**src/rtl/game_sequencer_pkg.sv**
```systemverilog
// Shared state codes and constants for the
// per-frame game loop sequencer.
package game_pkg;

  typedef enum logic [3:0] {
    S_INIT          = 4'd0,
    S_IDLE          = 4'd1,
    S_GEN_MOVE      = 4'd2,
    S_CHECK_COLLIDE = 4'd3,
    S_LINK_ACTION   = 4'd4,
    S_MOVE_ENT      = 4'd5,
    S_DRAW_MAP      = 4'd6,
    S_DRAW_LINK     = 4'd7,
    S_DRAW_ENT      = 4'd8,
    S_PAUSE         = 4'd9,
    S_GAME_OVER     = 4'd10
  } state_t;

  localparam logic ON  = 1'b1;
  localparam logic OFF = 1'b0;

endpackage

```
**src/rtl/game_sequencer_if.sv**
```systemverilog
// Draw-phase handshake between sequencer
// (master) and datapath draw engine (slave).
interface game_sequencer_if;

  logic draw_map;
  logic draw_link;
  logic draw_ent;
  logic draw_map_done;
  logic draw_link_done;
  logic draw_ent_done;

  modport master (
    output draw_map,
    output draw_link,
    output draw_ent,
    input  draw_map_done,
    input  draw_link_done,
    input  draw_ent_done
  );

  modport slave (
    input  draw_map,
    input  draw_link,
    input  draw_ent,
    output draw_map_done,
    output draw_link_done,
    output draw_ent_done
  );

endinterface

```
**src/rtl/game_sequencer_wdog.sv**
```systemverilog
// Draw-wait watchdog: counts waiting cycles,
// flags expiry on the last allowed cycle.
module seq_watchdog #(
  parameter int unsigned WDOG_CYCLES = 2000000
) (
  input  logic clock,
  input  logic resetn,
  input  logic clear,
  input  logic enable,
  output logic expire
);

  localparam int CW = $clog2(WDOG_CYCLES);
  localparam logic [CW-1:0] LAST = CW'(WDOG_CYCLES - 1);

  logic [CW-1:0] cnt;

  always_ff @(posedge clock or negedge resetn) begin
    if (!resetn) begin
      cnt <= '0;
    end else if (clear) begin
      cnt <= '0;
    end else if (enable) begin
      cnt <= cnt + CW'(1);
    end
  end

  assign expire = enable & (cnt == LAST);

endmodule

```
**src/rtl/game_sequencer.sv**
```systemverilog
// Per-frame game loop sequencer: phase FSM,
// entity channels, tick queueing, draw watchdog.
module game_sequencer
  import game_pkg::*;
#(
  parameter int N_ENT       = 4,
  parameter int IDX_W       = 2,
  parameter int FRAME_W     = 16,
  parameter int WDOG_CYCLES = 2000000
) (
  input  logic               clock,
  input  logic               resetn,
  input  logic               tick,
  input  logic               pause,
  input  logic               game_over,
  input  logic               restart,
  input  logic [N_ENT-1:0]   ent_alive,
  game_sequencer_if.master   dif,
  output logic [3:0]         state,
  output logic               init,
  output logic               idle,
  output logic               gen_move,
  output logic               check_collide,
  output logic               apply_act_link,
  output logic               move_ent,
  output logic [IDX_W-1:0]   ent_idx,
  output logic [FRAME_W-1:0] frame_count,
  output logic               tick_overrun,
  output logic               wdog_fault
);

  localparam logic [IDX_W-1:0] LAST = IDX_W'(N_ENT - 1);

  state_t               state_q, state_d;
  logic [IDX_W-1:0]     idx_q, idx_d;
  logic [FRAME_W-1:0]   frame_q, frame_d;
  logic                 pend_q, pend_d;
  logic                 ovr_q, ovr_d;
  logic                 wf_q, wf_d;
  logic                 alive;
  logic                 waiting;
  logic                 done;
  logic                 wd_exp;
  logic                 wd_hit;
  logic                 wd_clr;

  assign alive = ent_alive[idx_q];

  always_comb begin
    waiting = OFF;
    done    = OFF;
    unique case (1'b1)
      state_q == S_DRAW_MAP: begin
        waiting = ON;
        done    = dif.draw_map_done;
      end
      state_q == S_DRAW_LINK: begin
        waiting = ON;
        done    = dif.draw_link_done;
      end
      state_q == S_DRAW_ENT: begin
        waiting = alive;
        done    = alive & dif.draw_ent_done;
      end
      default: ;
    endcase
  end

  // a done arriving on the expiry cycle takes precedence
  assign wd_hit = wd_exp & ~done;
  assign wd_clr = ~waiting | done | (state_d != state_q);

  seq_watchdog #(
    .WDOG_CYCLES (WDOG_CYCLES)
  ) u_wdog (
    .clock  (clock),
    .resetn (resetn),
    .clear  (wd_clr),
    .enable (waiting),
    .expire (wd_exp)
  );

  always_comb begin
    state_d = state_q;
    idx_d   = idx_q;
    frame_d = frame_q;
    pend_d  = pend_q | tick;
    ovr_d   = tick & pend_q;
    wf_d    = OFF;
    case (state_q)
      S_INIT: state_d = S_DRAW_MAP;
      S_IDLE: begin
        if (game_over) begin
          state_d = S_GAME_OVER;
        end else if (pause) begin
          state_d = S_PAUSE;
        end else if (tick | pend_q) begin
          state_d = S_GEN_MOVE;
          pend_d  = tick & pend_q;
        end
      end
      S_GEN_MOVE:      state_d = S_CHECK_COLLIDE;
      S_CHECK_COLLIDE: state_d = S_LINK_ACTION;
      S_LINK_ACTION: begin
        state_d = S_MOVE_ENT;
        idx_d   = '0;
      end
      S_MOVE_ENT: begin
        if (idx_q == LAST) begin
          state_d = S_DRAW_MAP;
          idx_d   = '0;
        end else begin
          idx_d = idx_q + IDX_W'(1);
        end
      end
      S_DRAW_MAP: begin
        if (done) state_d = S_DRAW_LINK;
      end
      S_DRAW_LINK: begin
        if (done) begin
          state_d = S_DRAW_ENT;
          idx_d   = '0;
        end
      end
      S_DRAW_ENT: begin
        if (done | ~alive) begin
          if (idx_q == LAST) begin
            state_d = S_IDLE;
            idx_d   = '0;
            frame_d = frame_q + FRAME_W'(1);
          end else begin
            idx_d = idx_q + IDX_W'(1);
          end
        end
      end
      S_PAUSE: begin
        if (game_over) begin
          state_d = S_GAME_OVER;
        end else if (!pause) begin
          state_d = S_DRAW_MAP;
        end
      end
      S_GAME_OVER: begin
        if (restart) state_d = S_INIT;
      end
      default: state_d = S_INIT;
    endcase
    if (wd_hit) begin
      state_d = S_IDLE;
      idx_d   = '0;
      frame_d = frame_q;
      wf_d    = ON;
    end
  end

  always_ff @(posedge clock or negedge resetn) begin
    if (!resetn) begin
      state_q <= S_INIT;
      idx_q   <= '0;
      frame_q <= '0;
      pend_q  <= OFF;
      ovr_q   <= OFF;
      wf_q    <= OFF;
    end else begin
      state_q <= state_d;
      idx_q   <= idx_d;
      frame_q <= frame_d;
      pend_q  <= pend_d;
      ovr_q   <= ovr_d;
      wf_q    <= wf_d;
    end
  end

  assign state          = state_q;
  assign init           = state_q == S_INIT;
  assign idle           = state_q == S_IDLE;
  assign gen_move       = state_q == S_GEN_MOVE;
  assign check_collide  = state_q == S_CHECK_COLLIDE;
  assign apply_act_link = state_q == S_LINK_ACTION;
  assign move_ent       = (state_q == S_MOVE_ENT) & alive;
  assign dif.draw_map   = state_q == S_DRAW_MAP;
  assign dif.draw_link  = state_q == S_DRAW_LINK;
  assign dif.draw_ent   = (state_q == S_DRAW_ENT) & alive;
  assign ent_idx        = idx_q;
  assign frame_count    = frame_q;
  assign tick_overrun   = ovr_q;
  assign wdog_fault     = wf_q;

endmodule

```
**src/flat_wrapper.sv**
```systemverilog
// flat-port wrapper written by rule: the top's interface ports become plain ports
module game_sequencer_flat import game_pkg::*;
#(
  parameter int N_ENT       = 4,
  parameter int IDX_W       = 2,
  parameter int FRAME_W     = 16,
  parameter int WDOG_CYCLES = 2000000
)
  (clock, resetn, tick, pause, game_over, restart, ent_alive, state, init, idle, gen_move, check_collide, apply_act_link, move_ent, ent_idx, frame_count, tick_overrun, wdog_fault, dif_draw_map, dif_draw_link, dif_draw_ent, dif_draw_map_done, dif_draw_link_done, dif_draw_ent_done);
  game_sequencer_if dif_i ();
  input  logic clock;
  input  logic resetn;
  input  logic tick;
  input  logic pause;
  input  logic game_over;
  input  logic restart;
  input  logic [N_ENT-1:0] ent_alive;
  output logic [3:0] state;
  output logic init;
  output logic idle;
  output logic gen_move;
  output logic check_collide;
  output logic apply_act_link;
  output logic move_ent;
  output logic [IDX_W-1:0] ent_idx;
  output logic [FRAME_W-1:0] frame_count;
  output logic tick_overrun;
  output logic wdog_fault;
  output wire logic [$bits(dif_i.draw_map)-1:0] dif_draw_map;
  output wire logic [$bits(dif_i.draw_link)-1:0] dif_draw_link;
  output wire logic [$bits(dif_i.draw_ent)-1:0] dif_draw_ent;
  input wire logic [$bits(dif_i.draw_map_done)-1:0] dif_draw_map_done;
  input wire logic [$bits(dif_i.draw_link_done)-1:0] dif_draw_link_done;
  input wire logic [$bits(dif_i.draw_ent_done)-1:0] dif_draw_ent_done;
  assign dif_draw_map = dif_i.draw_map;
  assign dif_draw_link = dif_i.draw_link;
  assign dif_draw_ent = dif_i.draw_ent;
  assign dif_i.draw_map_done = dif_draw_map_done;
  assign dif_i.draw_link_done = dif_draw_link_done;
  assign dif_i.draw_ent_done = dif_draw_ent_done;
  game_sequencer #(.N_ENT(N_ENT), .IDX_W(IDX_W), .FRAME_W(FRAME_W), .WDOG_CYCLES(WDOG_CYCLES)) u_core (.clock(clock), .resetn(resetn), .tick(tick), .pause(pause), .game_over(game_over), .restart(restart), .ent_alive(ent_alive), .dif(dif_i), .state(state), .init(init), .idle(idle), .gen_move(gen_move), .check_collide(check_collide), .apply_act_link(apply_act_link), .move_ent(move_ent), .ent_idx(ent_idx), .frame_count(frame_count), .tick_overrun(tick_overrun), .wdog_fault(wdog_fault));
endmodule
```
**config.mk**
```make
export PLATFORM = asap7
export DESIGN_NAME = game_sequencer_flat
export DESIGN_NICKNAME = d
export VERILOG_FILES = /design/src/rtl/game_sequencer_pkg.sv /design/src/rtl/game_sequencer_if.sv /design/src/rtl/game_sequencer_wdog.sv /design/src/rtl/game_sequencer.sv /design/src/flat_wrapper.sv
export SDC_FILE = /design/constraint.sdc
export NUM_CORES = 1
export LEC_CHECK = 0
export BUFFER_PORTS_ARGS = -buffer_cell BUFx2_ASAP7_75t_R
export CORE_MARGIN = 1
export CORE_UTILIZATION = 58
export CORNER = BC
export CTS_CLUSTER_SIZE = 20
export DETAILED_ROUTE_END_ITERATION = 8
export PLACE_DENSITY_LB_ADDON = 0.1
export SLEW_MARGIN = 25
export SYNTH_ARGS = -nofsm -noshare
export SYNTH_HDL_FRONTEND = slang
export SYNTH_SLANG_ARGS = --single-unit
```
**constraint.sdc**
```tcl
# times in ps, capacitances in fF
create_clock -name clock -period 290 [get_ports clock]
set_input_delay 29 -clock clock [delete_from_list [all_inputs] [get_ports clock]]
set_output_delay 29 -clock clock [all_outputs]
set_load 1 [all_outputs]
```
**asap7_excerpts/config.mk**
```make
# Excerpt of asap7/config.mk
# The design's config.mk overrides what is set with ?=.
export DONT_USE_CELLS          = *x1p*_ASAP7* *xp*_ASAP7*
export DONT_USE_CELLS          += SDF* ICG*
export MIN_ROUTING_LAYER       ?= M2
export MIN_CLK_ROUTING_LAYER   ?= M4
export MAX_ROUTING_LAYER       ?= M7
```
**asap7_excerpts/tech.lef**
```lef
# Excerpt of asap7/lef/asap7_tech_1x_201209.lef
LAYER M2
  TYPE ROUTING ;
  DIRECTION HORIZONTAL ;
  WIDTH 0.018 ;
  PITCH 0.045 0.036 ;
END M2
LAYER M3
  TYPE ROUTING ;
  DIRECTION VERTICAL ;
  PITCH 0.036 ;
  WIDTH 0.018 ;
END M3
LAYER M4
  TYPE ROUTING ;
  DIRECTION HORIZONTAL ;
  PITCH 0.048 ;
  WIDTH 0.024 ;
END M4
LAYER M5
  TYPE ROUTING ;
  DIRECTION VERTICAL ;
  PITCH 0.048 ;
  WIDTH 0.024 ;
END M5
LAYER M6
  TYPE ROUTING ;
  DIRECTION HORIZONTAL ;
  PITCH 0.064 ;
  WIDTH 0.032 ;
END M6
LAYER M7
  TYPE ROUTING ;
  DIRECTION VERTICAL ;
  PITCH 0.064 ;
  WIDTH 0.032 ;
  TYPE ROUTING ;
  DIRECTION VERTICAL ;
END M7
# Excerpt of asap7/lef/asap7sc7p5t_28_R_1x_220121a.lef
SITE asap7sc7p5t
  CLASS CORE ;
  SIZE 0.054 BY 0.270 ;
END asap7sc7p5t
```
**asap7_excerpts/setRC.tcl**
```tcl
# Excerpt of asap7/setRC.tcl
# kohm/um and fF/um, for estimates until the routed wires are extracted.
set_layer_rc -layer M2 -resistance 4.62311E-02 -capacitance 1.84542E-01
set_layer_rc -layer M3 -resistance 3.63251E-02 -capacitance 1.53955E-01
set_layer_rc -layer M4 -resistance 2.03083E-02 -capacitance 1.89434E-01
set_layer_rc -layer M5 -resistance 1.93005E-02 -capacitance 1.71593E-01
set_layer_rc -layer M6 -resistance 1.18619E-02 -capacitance 1.76146E-01
set_layer_rc -layer M7 -resistance 1.25311E-02 -capacitance 1.47030E-01
set_wire_rc -signal -resistance 3.23151E-02 -capacitance 1.73323E-01
set_wire_rc -clock -resistance 5.13971E-02 -capacitance 1.44549E-01
```
**asap7_excerpts/cells.lib**
```liberty
/* Parts of the Liberty data used for synthesis and timing (excerpt, values as in the source). It
   holds, for a selection of cell families, the type with the most instances after synthesis of the
   first run. Some cells of the worst setup path after synthesis of the first run are included. Some
   of that path's arcs have their delay table, with only the index points near the path's slews and
   loads. Where several tables fit an arc's edges, the slowest sets its delay; tables that set no
   delay on this path are left out. The other tables are samples, cut to their first index points.
   Units and nominal conditions, the same in each file, are given once. Everything else is left out.
   */
/* asap7/lib/NLDM/asap7sc7p5t_INVBUF_RVT_FF_nldm_220122.lib.gz */
library (asap7sc7p5t_INVBUF_RVT_FF_nldm_211120) {
  delay_model : table_lookup;
  capacitive_load_unit (1,ff);
  leakage_power_unit : "1pW";
  time_unit : "1ps";
  voltage_unit : "1V";
  input_threshold_pct_fall : 50;
  input_threshold_pct_rise : 50;
  nom_temperature : 0;
  nom_voltage : 0.77;
  output_threshold_pct_fall : 50;
  output_threshold_pct_rise : 50;
  slew_lower_threshold_pct_fall : 10;
  slew_lower_threshold_pct_rise : 10;
  slew_upper_threshold_pct_fall : 90;
  slew_upper_threshold_pct_rise : 90;
  operating_conditions (PVT_0P77V_0C) {
    process : 1;
    temperature : 0;
    voltage : 0.77;
  }
  lu_table_template (delay_template_7x7_x1) {
    variable_1 : input_net_transition;
    variable_2 : total_output_net_capacitance;
  }
  cell (BUFx3_ASAP7_75t_R) {
    area : 0.08748;
    pin (Y) {
      direction : output;
      function : "A";
      max_capacitance : 92.16;
      timing () {
        related_pin : "A";
        timing_sense : positive_unate;
        timing_type : combinational;
        cell_fall (delay_template_7x7_x1) {
          index_1 ("5, 10, 20");
          index_2 ("2.88, 5.76, 11.52");
          values ( \
            "13.7857, 16.5021, 21.2998", \
            "15.4008, 18.1104, 22.91", \
            "18.4813, 21.196, 26.0084" \
          );
        }
      }
    }
    pin (A) {
      direction : input;
      capacitance : 0.693513;
    }
  }
  cell (INVx1_ASAP7_75t_R) {
    area : 0.04374;
    leakage_power () {
      value : 32.6162;
    }
    pin (Y) {
      direction : output;
      function : "!A";
      max_capacitance : 46.08;
    }
    pin (A) {
      direction : input;
      capacitance : 0.683716;
    }
  }
}
/* asap7/lib/NLDM/asap7sc7p5t_OA_RVT_FF_nldm_211120.lib.gz */
library (asap7sc7p5t_OA_RVT_FF_nldm_211120) {
  lu_table_template (delay_template_7x7_x1) {
    variable_1 : input_net_transition;
    variable_2 : total_output_net_capacitance;
  }
  cell (OA211x2_ASAP7_75t_R) {
    area : 0.11664;
    pin (Y) {
      direction : output;
      function : "(A1 * B * C) + (A2 * B * C)";
      max_capacitance : 92.16;
      timing () {
        related_pin : "B";
        timing_sense : positive_unate;
        timing_type : combinational;
        when : "(A1 * !A2 * C)";
        cell_rise (delay_template_7x7_x1) {
          index_1 ("5, 10, 20");
          index_2 ("1.44, 2.88, 5.76");
          values ( \
            "19.9853, 22.859, 27.6357", \
            "21.0047, 23.8775, 28.6563", \
            "23.1398, 26.0131, 30.7879" \
          );
        }
      }
    }
    pin (A1) {
      direction : input;
      capacitance : 0.541166;
    }
    pin (A2) {
      direction : input;
      capacitance : 0.570419;
    }
    pin (B) {
      direction : input;
      capacitance : 0.437017;
    }
    pin (C) {
      direction : input;
      capacitance : 0.447261;
    }
  }
}
/* asap7/lib/NLDM/asap7sc7p5t_SIMPLE_RVT_FF_nldm_211120.lib.gz */
library (asap7sc7p5t_SIMPLE_RVT_FF_nldm_250407) {
  lu_table_template (delay_template_7x7) {
    variable_1 : input_net_transition;
    variable_2 : total_output_net_capacitance;
  }
  cell (AND3x1_ASAP7_75t_R) {
    area : 0.08748;
    cell_leakage_power : 64.4823;
    leakage_power () {
      value : 64.4823;
    }
    pin (Y) {
      direction : output;
      function : "(A * B * C)";
      max_capacitance : 46.08;
    }
    pin (A) {
      direction : input;
      capacitance : 0.653322;
    }
    pin (B) {
      direction : input;
      capacitance : 0.612447;
    }
    pin (C) {
      direction : input;
      capacitance : 0.645417;
    }
  }
  cell (NAND2x1_ASAP7_75t_R) {
    area : 0.08748;
    cell_leakage_power : 73.0228;
    leakage_power () {
      value : 73.0228;
    }
    pin (Y) {
      direction : output;
      function : "(!A) + (!B)";
      max_capacitance : 46.08;
      timing () {
        related_pin : "B";
        timing_sense : negative_unate;
        timing_type : combinational;
        cell_rise (delay_template_7x7) {
          index_1 ("5, 10, 20");
          index_2 ("0.72, 1.44, 2.88");
          values ( \
            "6.22961, 8.31209, 12.2772", \
            "7.80387, 9.91639, 13.8902", \
            "10.0462, 12.84, 17.2648" \
          );
        }
      }
    }
    pin (A) {
      direction : input;
      capacitance : 1.07898;
    }
    pin (B) {
      direction : input;
      capacitance : 1.08055;
    }
  }
  cell (OR4x2_ASAP7_75t_R) {
    area : 0.11664;
    pin (Y) {
      direction : output;
      function : "(A) + (B) + (C) + (D)";
      max_capacitance : 92.16;
      timing () {
        related_pin : "C";
        timing_sense : positive_unate;
        timing_type : combinational;
        cell_fall (delay_template_7x7) {
          index_1 ("10, 20, 40");
          index_2 ("1.44, 2.88, 5.76");
          values ( \
            "32.0426, 35.3186, 40.5636", \
            "33.772, 37.0467, 42.2917", \
            "37.1491, 40.4303, 45.6838" \
          );
        }
      }
    }
    pin (A) {
      direction : input;
      capacitance : 0.656953;
    }
    pin (B) {
      direction : input;
      capacitance : 0.61397;
    }
    pin (C) {
      direction : input;
      capacitance : 0.611683;
    }
    pin (D) {
      direction : input;
      capacitance : 0.629715;
    }
  }
  cell (OR5x1_ASAP7_75t_R) {
    area : 0.11664;
    pin (Y) {
      direction : output;
      function : "(A) + (B) + (C) + (D) + (E)";
      max_capacitance : 46.08;
      timing () {
        related_pin : "E";
        timing_sense : positive_unate;
        timing_type : combinational;
        cell_fall (delay_template_7x7) {
          index_1 ("20, 40");
          index_2 ("2.88, 5.76");
          values ( \
            "42.1233, 50.6051", \
            "44.5211, 53.0345" \
          );
        }
      }
    }
    pin (A) {
      direction : input;
      capacitance : 0.56734;
    }
    pin (B) {
      direction : input;
      capacitance : 0.522478;
    }
    pin (C) {
      direction : input;
      capacitance : 0.520474;
    }
    pin (D) {
      direction : input;
      capacitance : 0.52088;
    }
    pin (E) {
      direction : input;
      capacitance : 0.561649;
    }
  }
}
/* asap7/lib/NLDM/asap7sc7p5t_SEQ_RVT_FF_nldm_220123.lib */
library (asap7sc7p5t_SEQ_RVT_FF_nldm_220123) {
  lu_table_template (delay_template_7x7) {
    variable_1 : input_net_transition;
    variable_2 : total_output_net_capacitance;
  }
  power_lut_template (passive_power_template_7x1) {
    variable_1 : input_transition_time;
  }
  cell (DFFASRHQNx1_ASAP7_75t_R) {
    area : 0.37908;
    leakage_power () {
      value : 190.671;
    }
    pin (QN) {
      direction : output;
      function : "IQN";
      max_capacitance : 46.08;
      timing () {
        related_pin : "CLK";
        timing_sense : non_unate;
        timing_type : rising_edge;
        cell_fall (delay_template_7x7) {
          index_1 ("5, 10");
          index_2 ("2.88, 5.76");
          values ( \
            "46.7566, 56.3899", \
            "48.2945, 57.9249" \
          );
        }
      }
    }
    pin (CLK) {
      direction : input;
      capacitance : 0.503152;
      internal_power () {
        when : "(!D * !RESETN * !SETN * !QN)";
        rise_power (passive_power_template_7x1) {
          index_1 ("5, 10, 20");
          values ( \
            "0.3345, 0.32966, 0.324972" \
          );
        }
      }
    }
    pin (D) {
      direction : input;
      capacitance : 0.623429;
    }
    pin (RESETN) {
      direction : input;
      capacitance : 0.802909;
    }
    pin (SETN) {
      direction : input;
      capacitance : 1.16446;
    }
    ff (IQN,IQNN) {
      clear : "!SETN";
      clocked_on : "CLK";
      next_state : "!D";
      preset : "!RESETN";
    }
  }
}
```
======== Cells and area after synthesis of the first run, for the excerpt's cell types ========
cells by type
  library cell      number  area (um^2)
  DFFASRHQNx1       46      17.438
  INVx1             36      1.575
  AND3x1            21      1.837
  NAND2x1           16      1.400
  OA211x2           11      1.283
  OR5x1             7       0.816
  BUFx3             4       0.350
  OR4x2             1       0.117
  other types (24)  135     14.667
  all cells         277     39.483

======== Slew, load and delay along the worst setup path after synthesis of the first run ========
No wires, ideal clock.
start of the path
  path type ............................... flip-flop to flip-flop
  launch clock arrival .................... 0.0 ps
arcs
  library cell  timing arc  edge in and out  input slew (ps)  fanout  load (fF)  cell delay (ps)
  DFFASRHQNx1   CLK -> QN   rise -> fall     0.0              5       3.92       48.7
  OR5x1         E -> Y      fall -> fall     31.7             5       3.56       45.5
  OR4x2         C -> Y      fall -> fall     25.9             6       4.14       40.4
  OR4x1         C -> Y      fall -> fall     19.3             1       0.69       27.4
  BUFx3         A -> Y      fall -> fall     10.1             7       5.70       18.1
  OR3x1         C -> Y      fall -> fall     12.7             2       1.68       24.4
  NAND2x1       B -> Y      fall -> rise     13.7             1       0.44       7.7
  OA211x2       B -> Y      rise -> rise     11.4             1       0.62       19.7
at the end point
  arrival ................................. 231.8 ps
  data required time ...................... 275.2 ps
  path slack .............................. 43.4 ps

==> metrics.sh, run 1 <==
MAX_CAP_VIOL_COUNT=0
MAXIMUM_NUMBER_OF_PINS_ON_ONE_NET_BEFORE_GLOBAL_ROUTE_REPAIR=47
SEQPWRFRAC_PCT=33.7
CTS.REPORTEDPATHS.CLKPINSLEW_PS=34
TIMING.FINAL.SETUP_VIOLATIONS=0
DETAIL_ROUTE.WIRELENGTH.M2_UM=240
ROW_COUNT=30
POST_CTS_RESIZED=0
SYNTH.CELL_AREA_UM2=39.48
FINALNONFILLERCELLS=431
WIRE_LENGTH_OF_THE_FIRST_GLOBAL_ROUTING_PASS_MM=1.121
DETAILROUTE.WIRELENGTH.M4_UM=67
WORST_PIN_SLEW_PS=149.8
HOLD-WORST-SLACK_PS=3.095
SWITCHING_POWER_mW=0.2897
INSERTION_DELAY_PS=43
ROOT_BUFFER='BUFx2_ASAP7_75t_R'
NUMBER_OF_WARNINGS_PRINTED_DURING_YOSYS_SYNTHESIS=1
MIN-DELAY-PATH-CLASS='in -> reg'
CP_TOP_FAMILY='simple AND/OR/NAND/NOR gates'
PRE_CTS_WS_PS=32.74
FIRSTDRTPASSITERS=2
GRT_OVERFLOW=0
SYNTH_CELLS=277
DRTITER0DRC=89
TIMING.SETUP.TNS_PS=0
SYNTH.DISTINCT_CELLS=32
TIMING.SLEW.HEADROOM_PCT=53.19
SYN_AREA_PER_CELL_UM2=0.1425
P_COMB_SHARE_PCT=48.9
CLOCK_SINK_COUNT=46
POWER_LEAKAGE_nW=24.16
POWER.INTERNAL_mW=0.3862
WORSTSETUPSTARTPOINTTYPE='register'
MAX_STAGE_DELAY_CELL_WORST_PATH='DFFASRHQNx1_ASAP7_75t_R'
FMAXACHIEVABLE_GHz=3.841
COREAREA_UM2=66.48
CP-END-KIND='register'
BUFFER_PORTS.INSERTED=45
POWER.IR.VDD_WORST_mV=4.052
FIN_WS_PS=29.64
VIAS=2829
POSTCTSSETUPBUFFERS=0
POWER-PER-CELL-AREA_mW_PER_MM2=14410
SYN2LAYOUT_AREA_GROWTH_PCT=18.76
FIRST_GLOBAL_VIAS=2623
DRT-WIRELENGTH-PER-CELL_UM=1.564
FINAL_CELL_MIX='BUFx2_ASAP7_75t_R (50), DFFASRHQNx1_ASAP7_75t_R (46), TIEHIx1_ASAP7_75t_R (46), INVx1_ASAP7_75t_R (36), AND3x1_ASAP7_75t_R (21)'
PERIOD_NEEDED_PS=260.4
DESIGN.DIE.AREA_UM2=105.1
CTS_TREE='built'
DRC=0
WORSTPATHMAXFANOUT=7
FINCLKSKEW_PS=4.617
POSTSYNTHREGISTERBITS=46
TIMING.SETUP.CRITICAL_PATH_CLASS='reg -> reg'
CRITICAL_PATH.CELL_CHAIN='OR5x1 -> OR4x2 -> OR4x1 -> OR3x1 -> NAND2x1 -> OA211x2'
TIMING.FINAL.HOLD_VIOLATIONS=0
POWER_FRAC_CLOCK_PCT=17.4
VIA_CELL_RATIO=6.564
TOTAL_POWER_mW=0.6759
PROPORTION_OF_LAYOUT_CELLS_WITH_A_DRIVE_SUFFIX_ABOVE_1_PCT=34.50
FINALNETCOUNT=383
CRIT_ARRIVAL_PS=293
CRITICAL-PATH-MAX-STAGE-DELAY_PS=59
OUTCOME='complete, no violations'
UNREPAIRED_SETUP_ENDPOINTS_AFTER_GLOBAL_ROUTING='false'
DETAIL_ROUTE.WIRELENGTH_UM=674
SWITCHING_SHARE_OF_TOTAL_POWER_PCT=42.85
POST-ROUTE-CELL-AREA_UM2=46.89
POSTPLACECELLAREA_UM2=46.23
CTSHOLDBUFFERS=0
MAXSLEWVIOLCOUNT=0
POSTLAYOUTCOREUTIL_PCT=70.53
FINAL_ANTENNA_NET_COUNT=0
PLACE_CONGESTION=0.5699
REQUIRED_PS=323
TCRIT_TCLK_FINAL_PCT=89.78
DIE_HEIGHT_UM=10.25
GLOBAL_ROUTE_USAGE_OVER_ALL_LAYERS_PCT=8.187
CLK_PATH_BUF_DEPTH=2
IO_PINS=46
DIEWIDTH_UM=10.25
MOST_COMMON_CELL_AFTER_LAYOUT_FILL_AND_TAPS_ASIDE='BUFx2_ASAP7_75t_R'
DP_CELLS=423
SYNTH-SEQ-AREA-SHARE_PCT=44.17
DR_WL_M3_UM=333
HPWLAFTERDP_UM=523.9
CLOCK_TREE.HTREE_LEVEL_COUNT=2
INITIAL_CORE_UTIL_PCT=59.39
ANTENNA_CELLS_INSERTED=0
INSERTED_CLOCK_BUFFERS=5
TIMING.CRITICAL_PATH.BUF_INV=0
synth_stat cells:
cell type	count	area, um^2
XOR2x2_ASAP7_75t_R	4	0.6415
AND2x2_ASAP7_75t_R	14	1.225
INVx2_ASAP7_75t_R	1	0.05832
OR4x1_ASAP7_75t_R	9	0.9185
INVx1_ASAP7_75t_R	36	1.575
AND5x1_ASAP7_75t_R	2	0.2333
BUFx2_ASAP7_75t_R	7	0.5103
AO32x1_ASAP7_75t_R	1	0.1166
AO221x1_ASAP7_75t_R	1	0.1458
AO211x2_ASAP7_75t_R	3	0.6998
AO21x1_ASAP7_75t_R	4	0.3499
OAI21x1_ASAP7_75t_R	8	0.9331
NOR2x1_ASAP7_75t_R	14	1.225
AND3x1_ASAP7_75t_R	21	1.837
OA211x2_ASAP7_75t_R	11	1.283
NAND3x1_ASAP7_75t_R	2	0.3208
XNOR2x2_ASAP7_75t_R	15	2.406
OA21x2_ASAP7_75t_R	5	0.5103
AND4x1_ASAP7_75t_R	10	1.021
AOI22x1_ASAP7_75t_R	1	0.1458
NAND2x1_ASAP7_75t_R	16	1.400
OA22x2_ASAP7_75t_R	2	0.2916
OR2x2_ASAP7_75t_R	11	0.9623
TIEHIx1_ASAP7_75t_R	1	0.04374
OR4x2_ASAP7_75t_R	1	0.1166
DFFASRHQNx1_ASAP7_75t_R	46	17.44
BUFx3_ASAP7_75t_R	4	0.3499
INVx3_ASAP7_75t_R	1	0.07290
OR3x1_ASAP7_75t_R	15	1.312
AOI21x1_ASAP7_75t_R	3	0.3499
OR5x1_ASAP7_75t_R	7	0.8165
AOI211x1_ASAP7_75t_R	1	0.1750
sequential cells by signal, indices dropped and copies added (netlist names):
| signal | cells |
|---|---|
| u_core.ent_idx | 2 |
| u_core.tick_overrun | 1 |
| u_core.u_wdog.cnt | 21 |
| u_core.pend_q | 1 |
| u_core.frame_count | 16 |
| u_core.state | 4 |
| u_core.wdog_fault | 1 |
final timing paths:
check | from | end | slack (ps) | cells past startpoint
worst max-delay path | u_core.u_wdog.cnt[0]$_DFF_PN0_ | u_core.u_wdog.cnt[19]$_DFF_PN0_ | 30 | 6
worst min-delay path | tick | u_core.tick_overrun$_DFF_PN0_ | 3 | 3
worst max register to register | u_core.u_wdog.cnt[0]$_DFF_PN0_ | u_core.u_wdog.cnt[19]$_DFF_PN0_ | 30 | 6
worst min register to register | u_core.pend_q$_DFF_PN0_ | u_core.tick_overrun$_DFF_PN0_ | 44 | 1
max in group asynchronous | resetn | u_core.frame_count[1]$_DFFE_PN0P_ | 248 | 1
min in group asynchronous | resetn | u_core.u_wdog.cnt[18]$_DFF_PN0_ | 8 | 1
layout make-up:
cell class | instances | area [um^2]
fillers | 364 | 19.60
multi-input cells | 181 | 19.44
flip-flops and latches | 46 | 17.44
repair buffers | 52 | 3.893
tie cells | 46 | 2.012
well taps | 60 | 1.750
inverters | 38 | 1.706
clock buffers | 5 | 0.3645
clock inverters | 3 | 0.2916
worst min-delay path, stage by stage:
cell	delay [ps]
BUFx2_ASAP7_75t_R	10
INVx1_ASAP7_75t_R	10
NOR2x1_ASAP7_75t_R	11
power by group through the flow:
stage | Clock [mW] | Combinational, mW | Sequential [mW]
floorplan | 0 | 0.278 | 0.219
CTS | 0.119 | 0.330 | 0.228
finish | 0.118 | 0.330 | 0.228
global route | 0.127 | 0.345 | 0.230
global placement | 0 | 0.327 | 0.233
detailed placement | 0 | 0.328 | 0.233
cell families after synthesis:
logic type / share of synthesized area [%]
AO/OA/AOI/OAI: 12.67
other: 0.1108
flip-flops: 44.17
AND/OR/NAND/NOR: 28.84
XOR/XNOR: 7.718
buffers and inverters: 6.499
layer usage:
layer / track usage, % / vias to the layer above / part of all wire [%]
M1: - / 1087 / -
M2: 17.80 / 1540 / 36
M3: 16.43 / 163 / 49
M4: 3.463 / 39 / 9.9
M5: 2.444 / 0 / 4.9
M6: 0 / 0 / 0
M7: 0 / - / 0
Power figures use the tool's default switching activity.
==> inputs of run 2 (changes only) <==
--- a/config.mk
+++ b/config.mk
@@ -6,8 +6,10 @@
 export NUM_CORES = 1
 export LEC_CHECK = 0
 export BUFFER_PORTS_ARGS = -buffer_cell BUFx2_ASAP7_75t_R
+export CELL_PAD_IN_SITES_DETAIL_PLACEMENT = 0
+export CELL_PAD_IN_SITES_GLOBAL_PLACEMENT = 1
 export CORE_MARGIN = 1
-export CORE_UTILIZATION = 58
+export CORE_UTILIZATION = 46
 export CORNER = BC
 export CTS_CLUSTER_SIZE = 20
 export DETAILED_ROUTE_END_ITERATION = 8
==> constraint.sdc (replaced) <==
# times in ps, capacitances in fF
create_clock -name clock -period 290 [get_ports clock]
set_input_delay 0 -clock clock [delete_from_list [all_inputs] [get_ports clock]]
set_output_delay 0 -clock clock [all_outputs]
set_load 1 [all_outputs]
==> run 2 against run 1 <==
  * Cell area is 3.0% higher
  * Clock skew decreased by 0.67 ps
  * Clock power hardly changed
  * Power rose by 2.3%
  * Sequential share of layout area shrank 1.1 points
  * Worst setup slack lost 0.17 ps
  * Global-route usage down 1.0 points
  * Die area is 21% higher
  * Routed wire length is 6.8% higher
  * Critical path depth did not move
  * Fmax is essentially flat
  * Final cell count rose by 5.3%
  * Critical path type unchanged
  * Highest routed layer unchanged
==> metrics.sh, run 2 (same netlist as run 1, synthesis figures left out) <==
TCRIT_TCLK_FINAL_PCT=89.84
PROPORTION_OF_LAYOUT_CELLS_WITH_A_DRIVE_SUFFIX_ABOVE_1_PCT=37.05
GLOBAL_ROUTE_USAGE_OVER_ALL_LAYERS_PCT=7.173
FINALNETCOUNT=398
MOST_COMMON_CELL_AFTER_LAYOUT_FILL_AND_TAPS_ASIDE='BUFx2_ASAP7_75t_R'
GRT_OVERFLOW=0
CLOCK_SINK_COUNT=46
WIRE_LENGTH_OF_THE_FIRST_GLOBAL_ROUTING_PASS_MM=1.189
CRITICAL-PATH-MAX-STAGE-DELAY_PS=58
CTS.REPORTEDPATHS.CLKPINSLEW_PS=30
HIGHEST_LAYER='M5'
SEQPWRFRAC_PCT=32.6
DRTITER0DRC=88
FINCLKSKEW_PS=3.947
FIN_WS_PS=29.47
CP_TOP_FAMILY='simple AND/OR/NAND/NOR gates'
POWER_FRAC_CLOCK_PCT=17.5
HOLD-WORST-SLACK_PS=2.410
SYN2LAYOUT_AREA_GROWTH_PCT=22.30
CRITICAL_PATH.CELL_CHAIN='OR5x1 -> OR4x2 -> OR4x1 -> OR3x1 -> NAND2x1 -> OA211x2'
MAXSLEWVIOLCOUNT=0
OUTCOME='complete, no violations'
DR_WL_M3_UM=355
MAXIMUM_NUMBER_OF_PINS_ON_ONE_NET_BEFORE_GLOBAL_ROUTE_REPAIR=31
MIN-DELAY-PATH-CLASS='in -> reg'
CTS_TREE='built'
TIMING.FINAL.SETUP_VIOLATIONS=0
POWER_LEAKAGE_nW=24.97
POWER.IR.VDD_WORST_mV=3.717
DESIGN.DIE.AREA_UM2=126.9
POWER-PER-CELL-AREA_mW_PER_MM2=14320
ROOT_BUFFER='BUFx2_ASAP7_75t_R'
DETAIL_ROUTE.WIRELENGTH.M2_UM=284
SWITCHING_SHARE_OF_TOTAL_POWER_PCT=41.29
PERIOD_NEEDED_PS=260.5
DETAIL_ROUTE.WIRELENGTH_UM=720
COREAREA_UM2=84.77
MAX_CAP_VIOL_COUNT=0
DIE_HEIGHT_UM=11.26
CP-END-KIND='register'
FINAL_CELL_MIX='BUFx2_ASAP7_75t_R (62), DFFASRHQNx1_ASAP7_75t_R (46), TIEHIx1_ASAP7_75t_R (46), INVx1_ASAP7_75t_R (36), AND3x1_ASAP7_75t_R (21)'
DRC=0
BUFFER_PORTS.INSERTED=45
PLACE_CONGESTION=0.5494
FINAL_ANTENNA_NET_COUNT=0
REGISTER_AREA_UM2=17.44
TIMING.SETUP.CRITICAL_PATH_CLASS='reg -> reg'
DRT-WIRELENGTH-PER-CELL_UM=1.586
DETAILROUTE.WIRELENGTH.M4_UM=52
COMBINED_AREA_OF_THE_MULTI_INPUT_LOGIC_CELLS_UM2=19.44
TIMING.SETUP.TNS_PS=0
POSTCTSSETUPBUFFERS=0
INSERTION_DELAY_PS=41
INITIAL_CORE_UTIL_PCT=46.58
ROW_COUNT=34
CLOCK_TREE.HTREE_LEVEL_COUNT=2
TIMING.FINAL.HOLD_VIOLATIONS=0
TIMING.CRITICAL_PATH.BUF_INV=0
LAYOUT.FILLER_CELLS=481
VIA_CELL_RATIO=6.370
FMAXACHIEVABLE_GHz=3.838
PRE_CTS_WS_PS=32.91
UNREPAIRED_SETUP_ENDPOINTS_AFTER_GLOBAL_ROUTING='false'
INSERTED_CLOCK_BUFFERS=5
WORSTPATHMAXFANOUT=7
LARGEST_REGISTER='u_core.u_wdog.cnt'
REQUIRED_PS=321
FIRSTDRTPASSITERS=3
TOTAL_POWER_mW=0.6917
CRIT_ARRIVAL_PS=291
SWITCHING_POWER_mW=0.2856
MAX_STAGE_DELAY_CELL_WORST_PATH='DFFASRHQNx1_ASAP7_75t_R'
WORSTSETUPSTARTPOINTTYPE='register'
VIAS=2892
FIRST_GLOBAL_VIAS=2685
POSTLAYOUTCOREUTIL_PCT=56.97
POWER.INTERNAL_mW=0.4061
TIMING.SLEW.HEADROOM_PCT=67.51
DIEWIDTH_UM=11.26
IO_PINS=46
HPWLAFTERDP_UM=541.7
ANTENNA_CELLS_INSERTED=0
P_COMB_SHARE_PCT=50.0
CLK_PATH_BUF_DEPTH=2
LARGEST_REGISTER_FF_COUNT=21
WORST_PIN_SLEW_PS=104.0
==> run 2: changes by cell type in the layout (fill, tap and decap cells not counted), sizes merged <==
cell  previous run  this run
INV             41        40
BUF             57        73
==> run 2: power groups by stage <==
stage | clock, mW | combinational [mW] | sequential [mW]
after floorplan | 0 | 0.278 | 0.219
after global placement | 0 | 0.341 | 0.231
after detailed placement | 0 | 0.342 | 0.231
after CTS | 0.124 | 0.346 | 0.225
after global routing | 0.130 | 0.362 | 0.227
final | 0.121 | 0.346 | 0.225
==> run 2: through the flow <==
| stage | instances | instance area (um^2) |
|---|---|---|
| 2_1_floorplan | 322 | 41.45 |
| 3_3_place_gp | 434 | 46.73 |
| 3_5_place_dp | 434 | 46.73 |
| 4_1_cts | 454 | 48.29 |
| 5_1_grt | 454 | 48.29 |
| 6_report | 454 | 48.29 |
==> run 2: what timing repair did <==
item / 4_1_cts / 5_1_grt
endpoints found under the hold margin: 53 / 0
hold buffers: 12 / 0
resized for setup: 0 / 0
==> run 2: routing by layer <==
layer / GRT usage, % / up-vias
M5: 1.843 / 0
M6: 0 / 0
M2: 16.38 / 1593
M7: 0 / -
M3: 14.66 / 145
M4: 2.163 / 37
M1: - / 1117
==> run 2: final timing paths <==
path,startpoint,end,slack [ps],cells after the start
max,u_core.u_wdog.cnt[0]$_DFF_PN0_,u_core.u_wdog.cnt[19]$_DFF_PN0_,29,6
max reg2reg,u_core.u_wdog.cnt[0]$_DFF_PN0_,u_core.u_wdog.cnt[19]$_DFF_PN0_,29,6
min in group asynchronous,resetn,u_core.u_wdog.cnt[3]$_DFF_PN0_,4,4
min,restart,u_core.state[1]$_DFF_PN0_,2,5
min reg2reg,u_core.pend_q$_DFF_PN0_,u_core.tick_overrun$_DFF_PN0_,45,1
max in group asynchronous,resetn,u_core.u_wdog.cnt[9]$_DFF_PN0_,220,5
==> run 2: area by class of cell <==
type	count	share of cell area (%)
multi-input combinational	181	40.25
inverter	38	3.533
clock buffer	6	1.117
timing repair buffer	67	10.42
tie	46	4.167
clock inverter	2	0.3019
tap	68	4.106
sequential	46	36.11
==> run 2: worst reg2reg max path, stage by stage (launching register included) <==
cell                     delay [ps]
DFFASRHQNx1_ASAP7_75t_R          58
OR5x1_ASAP7_75t_R                47
OR4x2_ASAP7_75t_R                42
OR4x1_ASAP7_75t_R                46
OR3x1_ASAP7_75t_R                29
NAND2x1_ASAP7_75t_R               9
OA211x2_ASAP7_75t_R              20
==> inputs of run 3 (changes only) <==
--- a/config.mk
+++ b/config.mk
@@ -17,4 +17,6 @@
 export SLEW_MARGIN = 25
 export SYNTH_ARGS = -nofsm -noshare
 export SYNTH_HDL_FRONTEND = slang
+export SYNTH_HIERARCHICAL = 1
+export SYNTH_MINIMUM_KEEP_SIZE = 0
 export SYNTH_SLANG_ARGS = --single-unit
==> run 3 against run 2 <==
  * The run now ends with negative setup slack unresolved
  * Via count increased by 16%
  * Worst setup slack got worse by 74 ps
  * Clock power increased by 31%
  * Critical path type unchanged
  * Largest power group unchanged
==> metrics.sh, run 3 <==
CP-END-KIND='register'
TOTAL_POWER_mW=0.8771
GLOBAL_ROUTE_USAGE_OVER_ALL_LAYERS_PCT=7.940
DR_WL_M3_UM=435
LAYOUT.FILLER_CELLS=510
MAXSLEWVIOLCOUNT=0
INSERTED_CLOCK_BUFFERS=5
PROPORTION_OF_LAYOUT_CELLS_WITH_A_DRIVE_SUFFIX_ABOVE_1_PCT=41.59
BUFFER_PORTS.INSERTED=45
DETAIL_ROUTE.WIRELENGTH_UM=857
ROOT_BUFFER='BUFx2_ASAP7_75t_R'
TIMING.FINAL.HOLD_VIOLATIONS=0
TIMING.HOLD.WORST_PATH_DEPTH=5
TIMING.HOLD.WORST.START='dif_draw_link_done'
MIN-DELAY-PATH-CLASS='in -> reg'
SYN2LAYOUT_AREA_GROWTH_PCT=30.06
VIOLATIONS='negative setup slack'
CRITICAL-PATH-MAX-STAGE-DELAY_PS=58
POWER_LEAKAGE_nW=30.44
CRIT_ARRIVAL_PS=365
SYNTH.DISTINCT_CELLS=35
TIMING.SETUP.TNS_PS=-414.5
UNREPAIRED_SETUP_ENDPOINTS_AFTER_GLOBAL_ROUTING='true'
GRT_OVERFLOW=0
R2R-END='u_core/u_wdog/cnt[7]$_DFFE_PN0P_'
MAX_CAP_VIOL_COUNT=0
RR_WORST_DEPTH=15
PARITY_GATE_SHARE_OF_THE_SYNTHESIZED_AREA_COUNTING_XOR_AND_XNOR_CELLS_PCT=6.233
REGISTER_AREA_UM2=17.44
ASYNCSETRESETFLOPFRACSYNTH_PCT=100.0
HPWLAFTERDP_UM=609.6
REQUIRED_PS=321
FIN_WS_PS=-44.28
POSTSYNTHREGISTERBITS=46
COMBINED_AREA_OF_THE_MULTI_INPUT_LOGIC_CELLS_UM2=21.53
YOSYS-TOP-CELLS-AREA='DFFASRHQNx1_ASAP7_75t_R (41%), INVx1_ASAP7_75t_R (4.8%), OR3x1_ASAP7_75t_R (4.8%)'
SYNTH.LARGEST_AREA_CELL='DFFASRHQNx1_ASAP7_75t_R'
LARGEST_REGISTER_FF_COUNT=21
R2R_START='u_core/ent_idx[1]$_DFFE_PN0P_'
LARGEST_REGISTER='u_core/u_wdog/cnt'
FINCLKSKEW_PS=5.943
INSERTION_DELAY_PS=43
CRITICAL_PATH.CELL_CHAIN='NAND2x1 -> OA211x2 -> OR3x1 -> NAND2x1 -> INVx2 -> OR3x1 -> NOR2x1 -> AND4x1 -> OA211x2 -> AOI21x1 -> OAI21x1 -> NOR2x2 -> OR3x1 -> XOR2x2 -> AND2x2'
SYNTH-COMPOUND-AREA-SHARE_PCT=15.37
DP_CELLS=487
SYNTH-SEQ-AREA-SHARE_PCT=41.41
FINAL_ANTENNA_NET_COUNT=0
DETAIL_ROUTE.WIRELENGTH.M2_UM=340
TIMING.SLEW.HEADROOM_PCT=75.62
CP_TOP_FAMILY='simple AND/OR/NAND/NOR gates'
SYNTH-SIMPLE-AREA-SHARE_PCT=28.60
TIMING.FINAL.SETUP_VIOLATIONS=33
SYNTH-MAIN-FF-CELL='DFFASRHQNx1_ASAP7_75t_R'
DIE_HEIGHT_UM=11.57
MIN_DELAY_WORST_ENDPOINT='u_core/state[2]$_DFF_PN0_'
FINALNETCOUNT=464
CLK_PATH_BUF_DEPTH=2
OUTCOME='complete, but fails checks'
PERIOD_NEEDED_PS=334.3
POSTLAYOUTCOREUTIL_PCT=60.97
DESIGN.DIE.AREA_UM2=133.8
ROW_COUNT=35
MAXIMUM_NUMBER_OF_PINS_ON_ONE_NET_BEFORE_GLOBAL_ROUTE_REPAIR=23
SYNTH.CELL_AREA_UM2=42.11
DRT-WIRELENGTH-PER-CELL_UM=1.642
CLOCK_TREE.HTREE_LEVEL_COUNT=2
DRTITER0DRC=83
FINAL_CELL_MIX='BUFx2_ASAP7_75t_R (67), DFFASRHQNx1_ASAP7_75t_R (46), TIEHIx1_ASAP7_75t_R (46), INVx1_ASAP7_75t_R (44), BUFx3_ASAP7_75t_R (37)'
TCRIT_TCLK_FINAL_PCT=115.3
WIRE_LENGTH_OF_THE_FIRST_GLOBAL_ROUTING_PASS_MM=1.413
TIMING.CRITICAL_PATH.FROM='u_core/ent_idx[1]$_DFFE_PN0P_'
FF2FF_SETUP_SLACK_PS=-44
POST-SYNTH-TOP-AREA-FRACTION_PCT=41.41
ANTENNA_CELLS_INSERTED=0
TIMING.SETUP.CRITICAL_PATH_CLASS='reg -> reg'
MAIN_COMBINATIONAL_CELL_FAMILY_BY_AREA_AFTER_SYNTHESIS='simple AND/OR/NAND/NOR gates'
SYN_AREA_PER_CELL_UM2=0.1354
NUMBER_OF_WARNINGS_PRINTED_DURING_YOSYS_SYNTHESIS=34
DIEWIDTH_UM=11.57
WORSTPATHMAXFANOUT=5
DRC=0
FIRST_GLOBAL_VIAS=3127
VIA_CELL_RATIO=6.446
WORST_PATH_MOST_REPEATED_CELL='OR3x1_ASAP7_75t_R'
SYNTHADDERAREAFRAC_PCT=0.6233
DETAILROUTE.WIRELENGTH.M4_UM=56
COREAREA_UM2=89.81
WORSTSETUPSTARTPOINTTYPE='register'
WORST_PIN_SLEW_PS=78.01
SYNTHTOPCELLSBYCOUNT='DFFASRHQNx1_ASAP7_75t_R (46), INVx1_ASAP7_75t_R (46), OR3x1_ASAP7_75t_R (23)'
POWER-PER-CELL-AREA_mW_PER_MM2=16020
CTS.REPORTEDPATHS.CLKPINSLEW_PS=36
FINALNONFILLERCELLS=522
IO_PINS=46
INITIAL_CORE_UTIL_PCT=46.88
PLACE_CONGESTION=0.5863
MOST_COMMON_CELL_AFTER_LAYOUT_FILL_AND_TAPS_ASIDE='BUFx2_ASAP7_75t_R'
MAX_STAGE_DELAY_CELL_WORST_PATH='DFFASRHQNx1_ASAP7_75t_R'
POWER.IR.VDD_WORST_mV=4.978
SYNTH_CELLS=311
FMAXACHIEVABLE_GHz=2.992
CTS_TREE='built'
TIMING.CRITICAL_PATH.BUF_INV=1
FIRSTDRTPASSITERS=3
VIAS=3365
CLOCK_SINK_COUNT=46
## run 3: what timing repair did
item / in CTS / in global routing
pin swaps: 16 / 9
hold buffers: 17 / 0
gates cloned: 1 / 0
hold endpoints to repair: 52 / 0
setup endpoints to repair: 21 / 36
resized for setup: 14 / 0
setup buffers: 6 / 5
## run 3: through the flow
| stage | cell area (um^2) | setup WS [ps] | hold slack, ps |
|---|---|---|---|
| floorplan | 44.29 | -91.75 | -16.90 |
| global placement | 51.09 | -37.02 | 16.65 |
| detailed placement | 51.09 | -40.57 | 16.81 |
| CTS | 54.56 | -42.02 | 3.166 |
| global route | 54.76 | -53.30 | 4.478 |
| finish | 54.76 | -44.28 | 4.290 |
## run 3: power breakdown
| group | total, mW | switching (mW) | internal [mW] |
|---|---|---|---|
| Sequential | 0.213 | 0.0200 | 0.193 |
| Combinational | 0.506 | 0.252 | 0.254 |
| Clock | 0.159 | 0.0843 | 0.0744 |
| Total | 0.877 | 0.356 | 0.521 |
## run 3: logic make-up (layout without fill, tap and decap cells)
logic type | Yosys count | in the layout
simple gates | 127 | 127
buf+inv | 61 | 158
compound gates | 57 | 57
flops | 46 | 46
xor+xnor | 16 | 16
fa+ha+maj | 2 | 2
other cells | 2 | 46
## run 3: routing by layer
layer / part of all wire, % / global-route usage [%]
M2: 40 / 18.38
M4: 6.5 / 2.200
M6: 0 / 0
M3: 51 / 16.45
M5: 2.9 / 1.663
M7: 0 / 0
## run 3: layout make-up
class	instances	area share [%]
Clock buffer	7	1.518
Sequential cell	46	31.84
Multi-Input combinational cell	202	39.32
Tie cell	46	3.674
Inverter	47	3.887
Clock inverter	1	0.5857
Timing Repair Buffer	103	15.44
Tap cell	70	3.727
## run 3: worst register-to-register path, delay by kind of cell, from the launching register on
kind	cells	stage delay, ps
AOI/OAI and AO/OA	4	76
DFF	1	58
xor gates and xnor gates	1	25
buffers and inverters	1	7
and+or+nand+nor	9	155
## run 3: worst max path at each step
stage / endpoint / slack (ps) / cells after the start
after detailed placement: u_core/u_wdog/cnt[7]$_DFFE_PN0P_ / -41 / 15
after CTS: u_core/u_wdog/cnt[7]$_DFFE_PN0P_ / -42 / 15
after global placement: u_core/u_wdog/cnt[7]$_DFFE_PN0P_ / -37 / 15
after global routing: u_core/u_wdog/cnt[7]$_DFFE_PN0P_ / -53 / 15
final: u_core/u_wdog/cnt[7]$_DFFE_PN0P_ / -44 / 15
after floorplan: u_core/u_wdog/cnt[7]$_DFFE_PN0P_ / -92 / 17
